--- config.mk ---
export PLATFORM = asap7
export DESIGN_NAME = noc_traffic_node
export DESIGN_NICKNAME = d
export VERILOG_FILES = /design/src/rtl/noc_traffic_node_pkg.sv /design/src/rtl/noc_traffic_rx_vc.sv /design/src/rtl/noc_traffic_node.sv
export SDC_FILE = /design/constraint.sdc
export NUM_CORES = 1
export LEC_CHECK = 0
export ABC_AREA = 1
export BUFFER_PORTS_ARGS = -buffer_cell BUFx2_ASAP7_75t_R
export CAP_MARGIN = 10
export CORE_ASPECT_RATIO = 1.5
export CORE_UTILIZATION = 58
export CORNER = BC
export CTS_CLUSTER_DIAMETER = 30
export DETAILED_ROUTE_END_ITERATION = 6
export PLACE_DENSITY = 0.81
export SYNTH_ARGS = -nofsm -noshare
export SYNTH_HDL_FRONTEND = slang
export SYNTH_SLANG_ARGS = --single-unit
--- constraint.sdc ---
# times in ps, capacitances in fF
create_clock -name noc_clk -period 255 [get_ports noc_clk]
set_input_delay 12.75 -clock noc_clk [delete_from_list [all_inputs] [get_ports noc_clk]]
set_output_delay 12.75 -clock noc_clk [all_outputs]
set_load 0.5 [all_outputs]
--- src/rtl/noc_traffic_node_pkg.sv ---
// ============================================================================
// noc_traffic_node_pkg : shared NoC flit layout, index/sequence widths and
//                        traffic-node state types.
// Revision 1.0 - initial release
// ============================================================================
`default_nettype none

package noc_traffic_node_pkg;

   localparam int c_noc_data_width     = 32;
   localparam int c_noc_id_x_width     = 4;
   localparam int c_noc_id_y_width     = 4;
   localparam int c_noc_head_h         = 31;
   localparam int c_noc_head_e         = 28;
   localparam int c_noc_tail_h         = 31;
   localparam int c_noc_tail_e         = 28;
   localparam int c_noc_point_h        = 16;
   localparam int c_noc_source_point   = 8;
   localparam int c_noc_dest_point     = 0;
   localparam int c_noc_flit_idx_width = 8;
   localparam int c_noc_seq_width      = 16;

   localparam logic [c_noc_head_h-c_noc_head_e:0] c_noc_head_code = 4'hA;
   localparam logic [c_noc_tail_h-c_noc_tail_e:0] c_noc_tail_code = 4'h5;

   typedef logic [c_noc_data_width-1:0] flit_t;

   typedef enum logic [2:0] {
      TX_IDLE, TX_GAP, TX_HEAD, TX_BODY, TX_TAIL, TX_DONE
   } tx_state_t;

   typedef enum logic [0:0] {
      RX_IDLE, RX_BODY
   } rx_state_t;

   function automatic flit_t make_head(input logic [c_noc_id_x_width-1:0] sx,
                                       input logic [c_noc_id_y_width-1:0] sy,
                                       input logic [c_noc_id_x_width-1:0] dx,
                                       input logic [c_noc_id_y_width-1:0] dy);
      flit_t f;
      f = '0;
      f[c_noc_head_h:c_noc_head_e]                  = c_noc_head_code;
      f[c_noc_point_h-1:c_noc_source_point]         = {sx, sy};
      f[c_noc_source_point-1:c_noc_dest_point]      = {dx, dy};
      return f;
   endfunction

   function automatic flit_t make_body(input logic [c_noc_seq_width-1:0]      seq,
                                       input logic [c_noc_flit_idx_width-1:0] k);
      flit_t f;
      f = '0;
      f[c_noc_seq_width+c_noc_flit_idx_width-1:0] = {seq, k};
      return f;
   endfunction

   function automatic flit_t make_tail();
      flit_t f;
      f = '0;
      f[c_noc_tail_h:c_noc_tail_e] = c_noc_tail_code;
      return f;
   endfunction

endpackage

`default_nettype wire

--- src/rtl/noc_traffic_rx_vc.sv ---
// ============================================================================
// noc_traffic_rx_vc : per-VC packet framing tracker; payload sequence check
//                     when NOC_TRAFFIC_CHECK_EN is defined.
// Revision 1.0 - initial release
// ============================================================================
`default_nettype none

module noc_traffic_rx_vc
   import noc_traffic_node_pkg::*;
#(
   parameter int DATA_FLITS = 1
) (
   input  logic                        noc_clk,
   input  logic                        noc_rst_n,
   input  logic                        flit_valid,
   input  logic [c_noc_data_width-1:0] flit,
   input  logic                        is_header,
   input  logic                        is_tail,
   output logic                        pkt_done,
   output logic                        proto_err
);

   localparam logic [c_noc_flit_idx_width-1:0] c_data_flits = c_noc_flit_idx_width'(DATA_FLITS);
   localparam int c_src_width = c_noc_point_h - c_noc_source_point;

   rx_state_t                        r_state;
   logic [c_noc_flit_idx_width-1:0]  r_cnt;
   logic [c_src_width-1:0]           r_src;
   logic                             w_body_bad;
   logic                             w_unused_bits;

   assign w_unused_bits = ^{flit, r_src};

`ifdef NOC_TRAFFIC_CHECK_EN
   localparam int c_pay_width = c_noc_seq_width + c_noc_flit_idx_width;

   logic [c_noc_seq_width-1:0] r_exp_seq [2**c_src_width];
   logic [c_pay_width-1:0]     w_got;

   assign w_got      = flit[c_pay_width-1:0];
   assign w_body_bad = (w_got != {r_exp_seq[r_src], r_cnt});

   // A mismatch adopts the received sequence so one lost packet is one error.
   always_ff @(posedge noc_clk or negedge noc_rst_n) begin
      if (!noc_rst_n) begin
         for (int i = 0; i < 2**c_src_width; i++) r_exp_seq[i] <= '0;
      end else if (flit_valid && !is_header && r_state == RX_BODY) begin
         if (is_tail)
            r_exp_seq[r_src] <= r_exp_seq[r_src] + c_noc_seq_width'(1);
         else if (w_body_bad)
            r_exp_seq[r_src] <= w_got[c_pay_width-1 -: c_noc_seq_width];
      end
   end
`else
   assign w_body_bad = 1'b0;
`endif

   always_comb begin
      pkt_done  = 1'b0;
      proto_err = 1'b0;
      if (flit_valid) begin
         if (is_header && is_tail)     proto_err = 1'b1;
         else if (is_header)           proto_err = (r_state == RX_BODY);
         else if (r_state == RX_IDLE)  proto_err = 1'b1;
         else if (is_tail) begin
            if (r_cnt == c_data_flits) pkt_done  = 1'b1;
            else                       proto_err = 1'b1;
         end else                      proto_err = (r_cnt == c_data_flits) || w_body_bad;
      end
   end

   always_ff @(posedge noc_clk or negedge noc_rst_n) begin
      if (!noc_rst_n) begin
         r_state <= RX_IDLE;
         r_cnt   <= '0;
         r_src   <= '0;
      end else if (flit_valid) begin
         if (is_header && is_tail) begin
            r_state <= RX_IDLE;
         end else if (is_header) begin
            r_state <= RX_BODY;
            r_cnt   <= '0;
            r_src   <= flit[c_noc_point_h-1:c_noc_source_point];
         end else if (is_tail) begin
            r_state <= RX_IDLE;
         end else if (r_state == RX_BODY && r_cnt != c_data_flits) begin
            r_cnt <= r_cnt + 1'b1;
         end
      end
   end

endmodule

`default_nettype wire

--- src/rtl/noc_traffic_node.sv ---
// ============================================================================
// noc_traffic_node : NoC packet generator plus per-VC receive checker.
//                    Optional payload check: define NOC_TRAFFIC_CHECK_EN.
// Revision 1.0 - initial release
// ============================================================================
`default_nettype none

module noc_traffic_node
   import noc_traffic_node_pkg::*;
#(
   parameter logic [c_noc_id_x_width-1:0] X_ID      = '0,
   parameter logic [c_noc_id_y_width-1:0] Y_ID      = '0,
   parameter logic [c_noc_id_x_width-1:0] DEST_X_ID = '0,
   parameter logic [c_noc_id_y_width-1:0] DEST_Y_ID = '0,
   parameter int DATA_FLITS = 1,
   parameter int PKT_COUNT  = 51,
   parameter int GAP_CYCLES = 0,
   parameter int VC_NUM     = 1
) (
   input  logic                        noc_clk,
   input  logic                        noc_rst_n,
   input  logic [VC_NUM-1:0]           receive_valid,
   output logic [VC_NUM-1:0]           receive_ready,
   input  logic [c_noc_data_width-1:0] receive_flit,
   input  logic                        receive_is_header,
   input  logic                        receive_is_tail,
   output logic                        sender_valid,
   input  logic                        sender_ready,
   output logic [c_noc_data_width-1:0] sender_flit,
   output logic                        sender_is_header,
   output logic                        sender_is_tail,
   output logic                        tx_done,
   output logic [15:0]                 rx_pkt_count,
   output logic                        rx_err
);

   // ---------------------------------------------------------------- transmit
   tx_state_t                        r_state;
   logic [c_noc_seq_width-1:0]       r_sent;
   logic [c_noc_flit_idx_width-1:0]  r_k;
   logic [7:0]                       r_gap;
   logic [c_noc_seq_width:0]         w_next_sent;
   logic                             w_more;
   logic                             w_launch;
   logic [c_noc_data_width-1:0]      w_head;

   assign w_head      = make_head(X_ID, Y_ID, DEST_X_ID, DEST_Y_ID);
   assign w_next_sent = {1'b0, r_sent} + {{c_noc_seq_width{1'b0}}, (r_state == TX_TAIL)};
   assign w_more      = w_next_sent < (c_noc_seq_width+1)'(PKT_COUNT);
   // Launch decisions are folded into the tail/gap edge so packets run back-to-back.
   assign w_launch    = (r_state == TX_IDLE)
                     || (r_state == TX_TAIL && sender_ready && GAP_CYCLES == 0)
                     || (r_state == TX_GAP  && r_gap == 8'd0);

   always_ff @(posedge noc_clk or negedge noc_rst_n) begin
      if (!noc_rst_n) begin
         r_state          <= TX_IDLE;
         r_sent           <= '0;
         r_k              <= '0;
         r_gap            <= '0;
         sender_valid     <= 1'b0;
         sender_flit      <= '0;
         sender_is_header <= 1'b0;
         sender_is_tail   <= 1'b0;
         tx_done          <= 1'b0;
      end else begin
         case (r_state)
            TX_HEAD: if (sender_ready) begin
               r_state          <= TX_BODY;
               r_k              <= '0;
               sender_flit      <= make_body(r_sent, '0);
               sender_is_header <= 1'b0;
            end
            TX_BODY: if (sender_ready) begin
               if (r_k == c_noc_flit_idx_width'(DATA_FLITS - 1)) begin
                  r_state        <= TX_TAIL;
                  sender_flit    <= make_tail();
                  sender_is_tail <= 1'b1;
               end else begin
                  r_k         <= r_k + 1'b1;
                  sender_flit <= make_body(r_sent, r_k + 1'b1);
               end
            end
            TX_TAIL: if (sender_ready) begin
               r_sent         <= w_next_sent[c_noc_seq_width-1:0];
               r_state        <= TX_GAP;
               r_gap          <= 8'(GAP_CYCLES - 1);
               sender_valid   <= 1'b0;
               sender_is_tail <= 1'b0;
            end
            TX_GAP:  r_gap <= r_gap - 1'b1;
            default: ;
         endcase
         if (w_launch) begin
            if (w_more) begin
               r_state          <= TX_HEAD;
               sender_valid     <= 1'b1;
               sender_flit      <= w_head;
               sender_is_header <= 1'b1;
            end else begin
               r_state      <= TX_DONE;
               sender_valid <= 1'b0;
               sender_flit  <= '0;
               tx_done      <= 1'b1;
            end
         end
      end
   end

   // ----------------------------------------------------------------- receive
   logic [VC_NUM-1:0]  w_fire;
   logic [VC_NUM-1:0]  w_vc_done;
   logic [VC_NUM-1:0]  w_vc_err;
   logic [3:0]         w_done_cnt;
   logic [16:0]        w_cnt_sum;
   logic               w_multi;

   assign w_fire    = receive_valid & receive_ready;
   assign w_multi   = $countones(receive_valid) > 1;
   assign w_cnt_sum = {1'b0, rx_pkt_count} + {13'b0, w_done_cnt};

   always_comb begin
      w_done_cnt = '0;
      for (int i = 0; i < VC_NUM; i++) w_done_cnt = w_done_cnt + {3'b0, w_vc_done[i]};
   end

   for (genvar g = 0; g < VC_NUM; g++) begin : g_rx_vc
      noc_traffic_rx_vc #(
         .DATA_FLITS (DATA_FLITS)
      ) u_rx_vc (
         .noc_clk    (noc_clk),
         .noc_rst_n  (noc_rst_n),
         .flit_valid (w_fire[g]),
         .flit       (receive_flit),
         .is_header  (receive_is_header),
         .is_tail    (receive_is_tail),
         .pkt_done   (w_vc_done[g]),
         .proto_err  (w_vc_err[g])
      );
   end

   always_ff @(posedge noc_clk or negedge noc_rst_n) begin
      if (!noc_rst_n) begin
         receive_ready <= '0;
         rx_err        <= 1'b0;
         rx_pkt_count  <= '0;
      end else begin
         receive_ready <= '1;
         rx_err        <= rx_err | w_multi | (|w_vc_err);
         rx_pkt_count  <= w_cnt_sum[16] ? 16'hFFFF : w_cnt_sum[15:0];
      end
   end

endmodule

`default_nettype wire

==> results of run 1 <==
## cell usage in the layout (no fill, tap or decap), drive strengths merged, types with 9 or more instances in the layout
cell type | Yosys | layout
INV | 113 | 116
BUF | 21 | 104
TIEHI | 1 | 93
DFFASRHQN | 92 | 92
NOR2 | 62 | 62
AO21 | 52 | 52
NAND2 | 37 | 37
AND3 | 34 | 34
AND2 | 20 | 20
AOI21 | 18 | 18
OAI21 | 18 | 18
AO32 | 15 | 15
XOR2 | 15 | 15
NAND3 | 14 | 14
AND4 | 9 | 9
## routing by layer
metal	vias up	wire [um]	global-route usage, %	part of all wire, %
M1	2038	-	-	-
M2	2934	441	19.0	32
M3	240	806	22.3	58
M4	42	109	2.81	7.8
M5	0	35	2.28	2.5
M6	0	0	0	0
M7	-	0	0	0
## cell usage after synthesis, drive strengths merged
| master | number | area (um2) |
|---|---|---|
| NAND3 | 14 | 2.64 |
| AO21 | 52 | 4.55 |
| AOI21 | 18 | 2.10 |
| OAI22 | 1 | 0.146 |
| AOI22 | 2 | 0.292 |
| TIEHI | 1 | 0.0437 |
| INV | 113 | 4.99 |
| OAI21 | 18 | 2.10 |
| XNOR2 | 1 | 0.160 |
| XOR2 | 15 | 2.42 |
| AND2 | 20 | 1.75 |
| NOR2 | 62 | 5.60 |
| NAND2 | 37 | 3.70 |
| OA21 | 7 | 0.714 |
| TIELO | 1 | 0.0437 |
| OR2 | 2 | 0.175 |
| DFFASRHQN | 92 | 34.9 |
| OA211 | 7 | 0.816 |
| OR4 | 5 | 0.510 |
| AND3 | 34 | 2.99 |
| NOR3 | 7 | 1.25 |
| AND5 | 2 | 0.233 |
| BUF | 21 | 1.82 |
| AO32 | 15 | 1.75 |
| AND4 | 9 | 0.948 |
## what timing repair did
action,4_1_cts,5_1_grt
endpoints found under the setup margin,0,11
setup buffers,0,3
gates resized for setup,0,1
hold buffers,6,1
endpoints found under the hold margin,100,1
## flip-flops by register name (all words and copies together) (netlist names)
| register | cells |
|---|---|
| g_rx_vc.u_rx_vc.r_cnt | 8 |
| r_gap | 8 |
| rx_err | 1 |
| sender_valid | 1 |
| sender_flit | 26 |
| g_rx_vc.u_rx_vc.r_state | 1 |
| sender_is_header | 1 |
| r_sent | 16 |
| r_k | 8 |
| tx_done | 1 |
| receive_ready | 1 |
| rx_pkt_count | 16 |
| sender_is_tail | 1 |
| r_state | 3 |
## through the flow
stage,TNS [ps],hold slack (ps),area (um2)
floorplan,0,-4.15,80.8
global placement,0,37.5,88.4
detailed placement,0,37.8,88.4
CTS,0,0.0772,91.1
global route,-24.3,0.637,91.5
finish,-0.970,1.06,91.5
## worst max-delay path: cells and delay by family, from the launching register on
kind	cells	cell delay [ps]
AO/OA/AOI/OAI	3	44
buffers and inverters	1	17
flip-flops	1	52
AND/OR/NAND/NOR	7	125
## cell families (layout without fill, tap and decap cells)
group                     Yosys count  after routing
buffers and inverters             134            222
xor gates and xnor gates           16             16
and+or+nand+nor                   192            192
DFF                                92             92
other                               2             97
AOI/OAI and AO/OA                 120            120
## worst max-delay path by stage
stage / from / endpoint / slack (ps)
floorplan: r_state[0] / sender_valid / 14
global route: r_state[0] / sender_valid / -7
finish: r_state[0] / sender_valid / -0.7
global placement: r_state[1] / sender_valid / 10
detailed placement: r_state[1] / sender_valid / 7
CTS: r_state[1] / sender_valid / 3
## power by group
part           leakage [nW]  switching [W]  total (W)  internal, W
sequential             10.1      0.0000970   0.000685     0.000588
combinational          35.1       0.000492   0.000859     0.000366
clock                  1.45       0.000200   0.000344     0.000144
total                  46.6       0.000790    0.00189      0.00110
## final cells by class
type / count / area [um2] / share of cell area [%]
Sequential cell: 92 / 34.9 / 38.1
Multi-Input combinational cell: 328 / 34.8 / 38.1
Timing Repair Buffer: 93 / 7.29 / 7.97
Inverter: 113 / 5.00 / 5.47
Tie cell: 97 / 4.24 / 4.64
Tap cell: 102 / 2.97 / 3.25
Clock buffer: 11 / 1.33 / 1.45
Clock inverter: 5 / 0.904 / 0.988
==> results.json, run 1 <==
{
  "status": "finished with violations",
  "violations": "negative setup slack",
  "synthAdderAreaFrac_pct": 0,
  "synth_comb_area_leader": "simple AND/OR/NAND/NOR gates",
  "gp_congestion": 0.535,
  "grt_pass1_vias": 5064,
  "max_slew_margin_pct": 55.7,
  "totalPowerFinal_w": 0.00189,
  "avgRoutedWirePerCell_um": 1.66,
  "worstHoldEndpoint": "rx_pkt_count[0]",
  "setup_viol": 2,
  "grt_first_pass_wirelength_mm": 2.30,
  "synthCells": 556,
  "reg2reg_depth": 11,
  "initial_utilization_pct": 59.6,
  "via_per_inst": 6.25,
  "seq_area_frac_synth_pct": 45.5,
  "nFillCells": 669,
  "place_ws_ps": 6.51,
  "rsz0062_at_grt": "yes",
  "synth_warnings": 1,
  "setup_slack_ps": -0.742,
  "dp_hpwl_mm": 1.08,
  "clk_latency_ps": 50,
  "synth_compound_area_share_pct": 16.3,
  "finClkSkew_ps": 3.93,
  "slowest_stage": "DFFASRHQNx1",
  "crit_arrival_ps": 293,
  "clkSlewWorstSetupHoldPaths_ps": 23,
  "critPathKind": "flip-flop to flip-flop",
  "clock-sinks": 92,
  "ant_nets": 0,
  "synth_xor_area_share_pct": 3.37,
  "yosys.area_share.simple_pct": 25.8,
  "num_vias": 5254,
  "cp_cell_sequence": "NAND2x2 > NOR3x2 > NAND2x2 > BUFx3 > OAI21x1 > AOI22x1 > NAND2x1 > NOR2x1 > NAND3x1 > NAND2x1 > OA21x2",
  "r2r_slack_ps": -0.7,
  "dieWidth_um": 11.4,
  "grt-ovfl-total": 0,
  "tightest_slew_ps": 142,
  "final_cells": 841,
  "drt_iter0_markers": 107,
  "path_max_fanout": 7,
  "cp-end-kind": "flip-flop",
  "min-delay-start": "receive_valid",
  "areaGrowthSynthToFinish_pct": 19.4,
  "ctsRootBufferMaster": "BUFx4",
  "required_ps": 292,
  "diodes": 0,
  "syn_area_um2": 76.6,
  "fin_crit_ps": 256,
  "io_buffers": 55,
  "hold_viol": 0,
  "drt_pass1_iterations": 4,
  "nets": 772,
  "cts_tree": "built",
  "drcViolationCount": 0,
  "io_pins": 92,
  "max_stage_delay_ps": 52,
  "place_inst": 815,
  "ys_types": 36,
  "max_cap_violations": 0,
  "drive_above_1_share_pct": 24.6,
  "synth-seq-cells": 92,
  "cts-htree-levels": 3,
  "row_count": 51,
  "track_usage_pct": 9.63,
  "powerDensity_nw_per_um2": 20600,
  "r2r_start": "r_state[0]",
  "ir_worst_vdd_mv": 6.38,
  "p_leak_nw": 46.6,
  "dieArea_um2": 183,
  "die_h_um": 16.1,
  "cts_buffers": 9,
  "fmax_mhz": 3910,
  "hold-path-cell-count": 6,
  "grt_max_degree": 93,
  "coreArea_um2": 129,
  "finalCritPeriodShare_pct": 100,
  "cts_buffer_depth": 2,
  "routed_wl_mm": 1.39,
  "r2r-end": "sender_valid",
  "final-max-slew-violation-count": 0,
  "syn_avg_cell_area_um2": 0.138,
  "start_kind": "flip-flop",
  "min_path_type": "input pin to flip-flop",
  "utilization_pct": 71.1
}
(Power assumes the default switching activity.)
==> run 2: changes to the inputs <==
CTS_BUF_LIST = BUFx16f_ASAP7_75t_R   (was unset)
==> run 2 against run 1 <==
The run ends with negative hold slack unresolved. First-iteration DRC count down 15%. Clock skew up 0.24 ps. Setup slack better by 3.6 ps. Count of clock-buffer cells in the layout down 2. Global-route usage up 0.093 points. Critical path depth unchanged. Worst hold slack worse by 8.6 ps. Sequential power up 0.9%. Clock power up 67%. Via count up 1.2%. Combinational power up 2%. Cell area up 1.9%. Critical endpoint unchanged. Largest cell class is now multi-input gates.
==> results.json, run 2 (synthesized netlist as in run 1, its figures left out) <==
{
  "status": "finished with violations",
  "violations": "negative hold slack",
  "cts_tree": "built",
  "die_h_um": 16.1,
  "drt_pass1_iterations": 4,
  "r2r_start": "r_state[0]",
  "track_usage_pct": 9.72,
  "via_per_inst": 6.34,
  "clk_latency_ps": 40,
  "critPathKind": "flip-flop to flip-flop",
  "setup_viol": 0,
  "dp_hpwl_mm": 1.08,
  "cts-htree-levels": 3,
  "ant_nets": 0,
  "drive_above_1_share_pct": 24.6,
  "drt_iter0_markers": 91,
  "p_leak_nw": 48.8,
  "largestRegisters": "sender_flit x26, r_sent x16, rx_pkt_count x16",
  "fmax_mhz": 3970,
  "avgRoutedWirePerCell_um": 1.70,
  "coreArea_um2": 129,
  "drcViolationCount": 0,
  "tns_ps": 0,
  "grt-ovfl-total": 0,
  "io_buffers": 55,
  "diodes": 0,
  "top_register": "sender_flit",
  "finClkSkew_ps": 4.16,
  "finalCritPeriodShare_pct": 98.9,
  "areaGrowthSynthToFinish_pct": 21.7,
  "r2r-end": "sender_valid",
  "clkSlewWorstSetupHoldPaths_ps": 10,
  "dieWidth_um": 11.4,
  "grt_max_degree": 93,
  "setup_slack_ps": 2.84,
  "cts_buffer_depth": 2,
  "clock-sinks": 92,
  "gp_congestion": 0.535,
  "start_kind": "flip-flop",
  "initial_utilization_pct": 59.6,
  "grt_first_pass_wirelength_mm": 2.32,
  "whs_ps": -7.55,
  "max_cap_violations": 0,
  "final_common_cell": "INVx1",
  "ctsRootBufferMaster": "BUFx16f",
  "grt_pass1_vias": 5036,
  "rsz0062_at_grt": "yes",
  "required_ps": 278,
  "r2r_slack_ps": 3,
  "powerDensity_nw_per_um2": 23000,
  "largest_reg_flops": 26,
  "crit_arrival_ps": 275,
  "final_cell_mix": "INVx1, TIEHIx1, DFFASRHQNx1",
  "min_path_type": "input pin to asynchronous set/reset pin",
  "cp-end-kind": "flip-flop",
  "cts_buffers": 9,
  "dieArea_um2": 183,
  "path_max_fanout": 7,
  "max_slew_margin_pct": 37.9,
  "io_pins": 92,
  "nets": 770,
  "reg2reg_depth": 11,
  "final_cells": 839,
  "ir_worst_vdd_mv": 8.78,
  "tightest_slew_ps": 199,
  "routed_wl_mm": 1.42,
  "place_ws_ps": 6.51,
  "fin_crit_ps": 252,
  "row_count": 51,
  "place_inst": 815,
  "final_area_um2": 93.2,
  "hold_viol": 3,
  "post_dp_cell_area_um2": 88.4,
  "num_vias": 5318,
  "nFillCells": 661,
  "final-max-slew-violation-count": 0
}
-- run 2: changes by cell type in the layout (fill, tap and decap cells not counted) --
cell / previous run / this run
BUFx16f: 0 / 9
BUFx4: 9 / 0
BUFx2: 62 / 56
BUFx3: 30 / 34
BUFx12: 1 / 0
BUFx8: 1 / 0
INVx1: 109 / 110
INVx2: 4 / 5
NAND2x1: 29 / 28
NAND2x2: 8 / 9
NAND3x1: 11 / 10
NAND3x2: 3 / 4
-- run 2: layout make-up --
class | instances | area [um2] | share of cell area (%)
Clock buffer | 9 | 2.89 | 3.10
Clock inverter | 7 | 1.02 | 1.09
Timing Repair Buffer | 91 | 7.20 | 7.73
Inverter | 113 | 4.99 | 5.35
Tie cell | 97 | 4.24 | 4.55
Multi-Input combinational cell | 328 | 35.0 | 37.6
Sequential cell | 92 | 34.9 | 37.4
Tap cell | 102 | 2.97 | 3.19
-- run 2: metrics by stage --
stage                     total power (W)  hold slack [ps]  utilization, %
after floorplan                   0.00135            -4.15               -
after global placement            0.00153             37.5            68.8
after detailed placement          0.00155             37.8            68.8
after CTS                         0.00213             2.04            71.8
after global routing              0.00221             1.42            72.5
final                             0.00215            -7.55            72.5
-- run 2: critical path, cell delays in order, from the launching register on --
cell and delay [ps]:
DFFASRHQNx1 49, NAND2x2 19, NOR3x2 27, NAND2x2 23
BUFx3 16, OAI21x1 9, AOI22x1 16, NAND2x1 9
NOR2x1 10, NAND3x1 16, NAND2x2 20, OA21x2 18
-- run 2: how the worst max path moves through the flow --
| stage | depth (start not counted) | startpoint | end |
|---|---|---|---|
| final | 11 | r_state[0] | sender_valid |
| after global routing | 11 | r_state[0] | sender_valid |
| after CTS | 12 | r_sent[5] | r_state[1] |
| after detailed placement | 9 | r_state[1] | sender_valid |
| after global placement | 9 | r_state[1] | sender_valid |
| after floorplan | 9 | r_state[0] | sender_valid |
-- run 2: metal layers --
metal | routed length (um) | up-vias | track usage, %
M1 | - | 2034 | -
M2 | 438 | 2948 | 19.3
M3 | 826 | 291 | 22.5
M4 | 121 | 45 | 2.49
M5 | 37 | 0 | 2.54
M6 | 0 | 0 | 0
M7 | 0 | - | 0
-- run 2: power breakdown --
group          total, W  switching [W]  internal, W  leakage, nW
sequential     0.000691      0.0000970     0.000594         10.1
combinational  0.000878       0.000500     0.000378         35.4
clock          0.000576       0.000239     0.000337         3.38
total           0.00215       0.000836      0.00131         48.8
-- run 2: repair_timing --
action	in CTS	in global routing
gates resized for setup	0	2
setup buffers	0	7
setup endpoints to repair	0	4
endpoints found under the hold margin	1	0
hold buffers	1	0
==> run 3: changes to the inputs <==
MAX_ROUTING_LAYER = M5   (was unset)
SLEW_MARGIN = 40   (was unset)
==> run 3 against run 2 <==
Largest cell class is now registers. Count of clock-buffer cells in the layout unchanged. The run now ends clean. Core utilization grew 0.10 points. Setup slack got worse by 1.3 ps. Critical endpoint unchanged. Non-clock buffer count grew 5. Routed wire length is 0.21% lower. Sequential cell count unchanged. Clock skew fell by 0.73 ps. Critical path type unchanged. Fmax is 0.50% lower. Total power grew 0.50%. Die area is the same.
==> results.json, run 3 (synthesized netlist as in run 1, its figures left out) <==
{
  "status": "finished clean",
  "ctsRootBufferMaster": "BUFx16f",
  "dieWidth_um": 11.4,
  "p_leak_nw": 49.5,
  "tns_ps": 0,
  "gp_congestion": 0.568,
  "cp_cell_sequence": "NAND2x2 > NOR3x2 > NAND2x2 > BUFx3 > OAI21x1 > AOI22x1 > NAND2x1 > NOR2x1 > NAND3x1 > NAND2x1 > OA21x2",
  "track_usage_pct": 12.8,
  "grt_pass1_vias": 5104,
  "cts_buffer_depth": 2,
  "dp_hpwl_mm": 1.08,
  "path_max_fanout": 7,
  "drt_pass1_iterations": 4,
  "max_cap_violations": 0,
  "reg2reg_depth": 11,
  "io_pins": 92,
  "ir_worst_vdd_mv": 8.97,
  "io_buffers": 55,
  "largest_reg_flops": 26,
  "initial_utilization_pct": 59.6,
  "slowest_stage": "DFFASRHQNx1",
  "nets": 775,
  "r2r_slack_ps": 2,
  "diodes": 0,
  "die_h_um": 16.1,
  "max_stage_delay_ps": 48,
  "routed-wl-m4_um": 95,
  "coreArea_um2": 129,
  "max_slew_margin_pct": 55.4,
  "top_register": "sender_flit",
  "via_per_inst": 6.18,
  "crit_arrival_ps": 276,
  "final_cell_mix": "INVx1, TIEHIx1, DFFASRHQNx1",
  "ant_nets": 0,
  "tightest_slew_ps": 143,
  "place_ws_ps": 6.73,
  "routed_wl_mm": 1.42,
  "drcViolationCount": 0,
  "rsz0062_at_grt": "yes",
  "cp-end-kind": "flip-flop",
  "largestRegisters": "sender_flit x26, r_sent x16, rx_pkt_count x16",
  "critPathBufInv": 1,
  "drt_iter0_markers": 129,
  "setup_slack_ps": 1.56,
  "start_kind": "flip-flop",
  "avgRoutedWirePerCell_um": 1.68,
  "r2r_start": "r_state[0]",
  "hold_viol": 0,
  "cpLargestDelayFamily": "simple AND/OR/NAND/NOR gates",
  "grt_first_pass_wirelength_mm": 2.34,
  "cts_buffers": 9,
  "worstHoldEndpoint": "g_rx_vc[0].u_rx_vc.r_cnt[4]",
  "grt-ovfl-total": 0,
  "cts-htree-levels": 3,
  "num_vias": 5219,
  "clock-sinks": 92,
  "finClkSkew_ps": 3.43,
  "min_path_type": "input pin to flip-flop",
  "clkSlewWorstSetupHoldPaths_ps": 10,
  "hold-path-cell-count": 3,
  "setup_viol": 0,
  "powerDensity_nw_per_um2": 23100,
  "min-delay-start": "receive_is_header",
  "row_count": 51,
  "r2r-end": "sender_valid",
  "finalCritPeriodShare_pct": 99.4,
  "fmax_mhz": 3950,
  "final_common_cell": "INVx1",
  "final-max-slew-violation-count": 0,
  "nFillCells": 676,
  "wl_m2_um": 453,
  "wl_m3_um": 830,
  "dieArea_um2": 183,
  "clk_latency_ps": 38,
  "fin_crit_ps": 253,
  "required_ps": 278,
  "grt_max_degree": 93,
  "critPathKind": "flip-flop to flip-flop",
  "drive_above_1_share_pct": 24.9,
  "cts_tree": "built",
  "areaGrowthSynthToFinish_pct": 21.8
}
## run 3: changes by cell type in the layout (fill, tap and decap cells not counted), sizes merged
| cell | change |
|---|---|
| INV | +1 |
| BUF | +5 |
| CKINVDC | -1 |
## run 3: metal layers
metal / share of wire, % / track usage, % / up-vias
M5: 3.0 / 2.56 / 0
M4: 6.7 / 1.83 / 50
M1: - / - / 2044
M2: 32 / 19.6 / 2887
M6: 0 / - / 0
M7: 0 / - / -
M3: 58 / 23.0 / 238
## run 3: worst min-delay path, stage by stage
cell	delay, ps
BUFx2	17
OR4x1	15
OAI21x1	5
## run 3: worst max path at each step
stage                           from      endpoint  slack (ps)  cells past startpoint
after floorplan           r_state[0]  sender_valid          14                      9
after global placement    r_state[1]  sender_valid          10                      9
after detailed placement  r_state[1]  sender_valid           7                      9
after CTS                 r_state[1]  sender_valid         0.3                     10
after global routing      r_state[1]  sender_valid          -4                     11
final                     r_state[0]  sender_valid           2                     11
## run 3: layout make-up
cell class              count  area, um2  share of cell area [%]
clock buffers               9       2.89                    3.09
clock inverters             7      0.831                   0.890
inverters                 113       5.00                    5.36
multi-input cells         328       34.8                    37.3
flip-flops and latches     92       34.9                    37.4
well taps                 102       2.97                    3.19
tie cells                  97       4.24                    4.54
repair buffers             96       7.70                    8.25
## run 3: what timing repair did
action / CTS / global route
setup buffers: 0 / 12
hold endpoints to repair: 1 / 0
hold buffers: 1 / 0
endpoints found under the setup margin: 0 / 4
resized for setup: 0 / 1
## run 3: power breakdown
group | leakage (nW) | internal (W) | switching, W
Combinational | 36.0 | 0.000386 | 0.000504
Clock | 3.39 | 0.000338 | 0.000241
Sequential | 10.1 | 0.000594 | 0.0000929
Total | 49.5 | 0.00132 | 0.000838
## run 3: metrics by stage
step           area, um2  util [%]  hold WS (ps)  total power [W]  cells
2_1_floorplan       80.8         -         -4.15          0.00135    651
3_3_place_gp        88.4      68.8          37.5          0.00153    815
3_5_place_dp        88.4      68.8          38.2          0.00155    815
4_1_cts             92.2      71.7          1.16          0.00213    832
5_1_grt             93.4      72.6          2.84          0.00222    844
6_report            93.4      72.6          3.13          0.00216    844
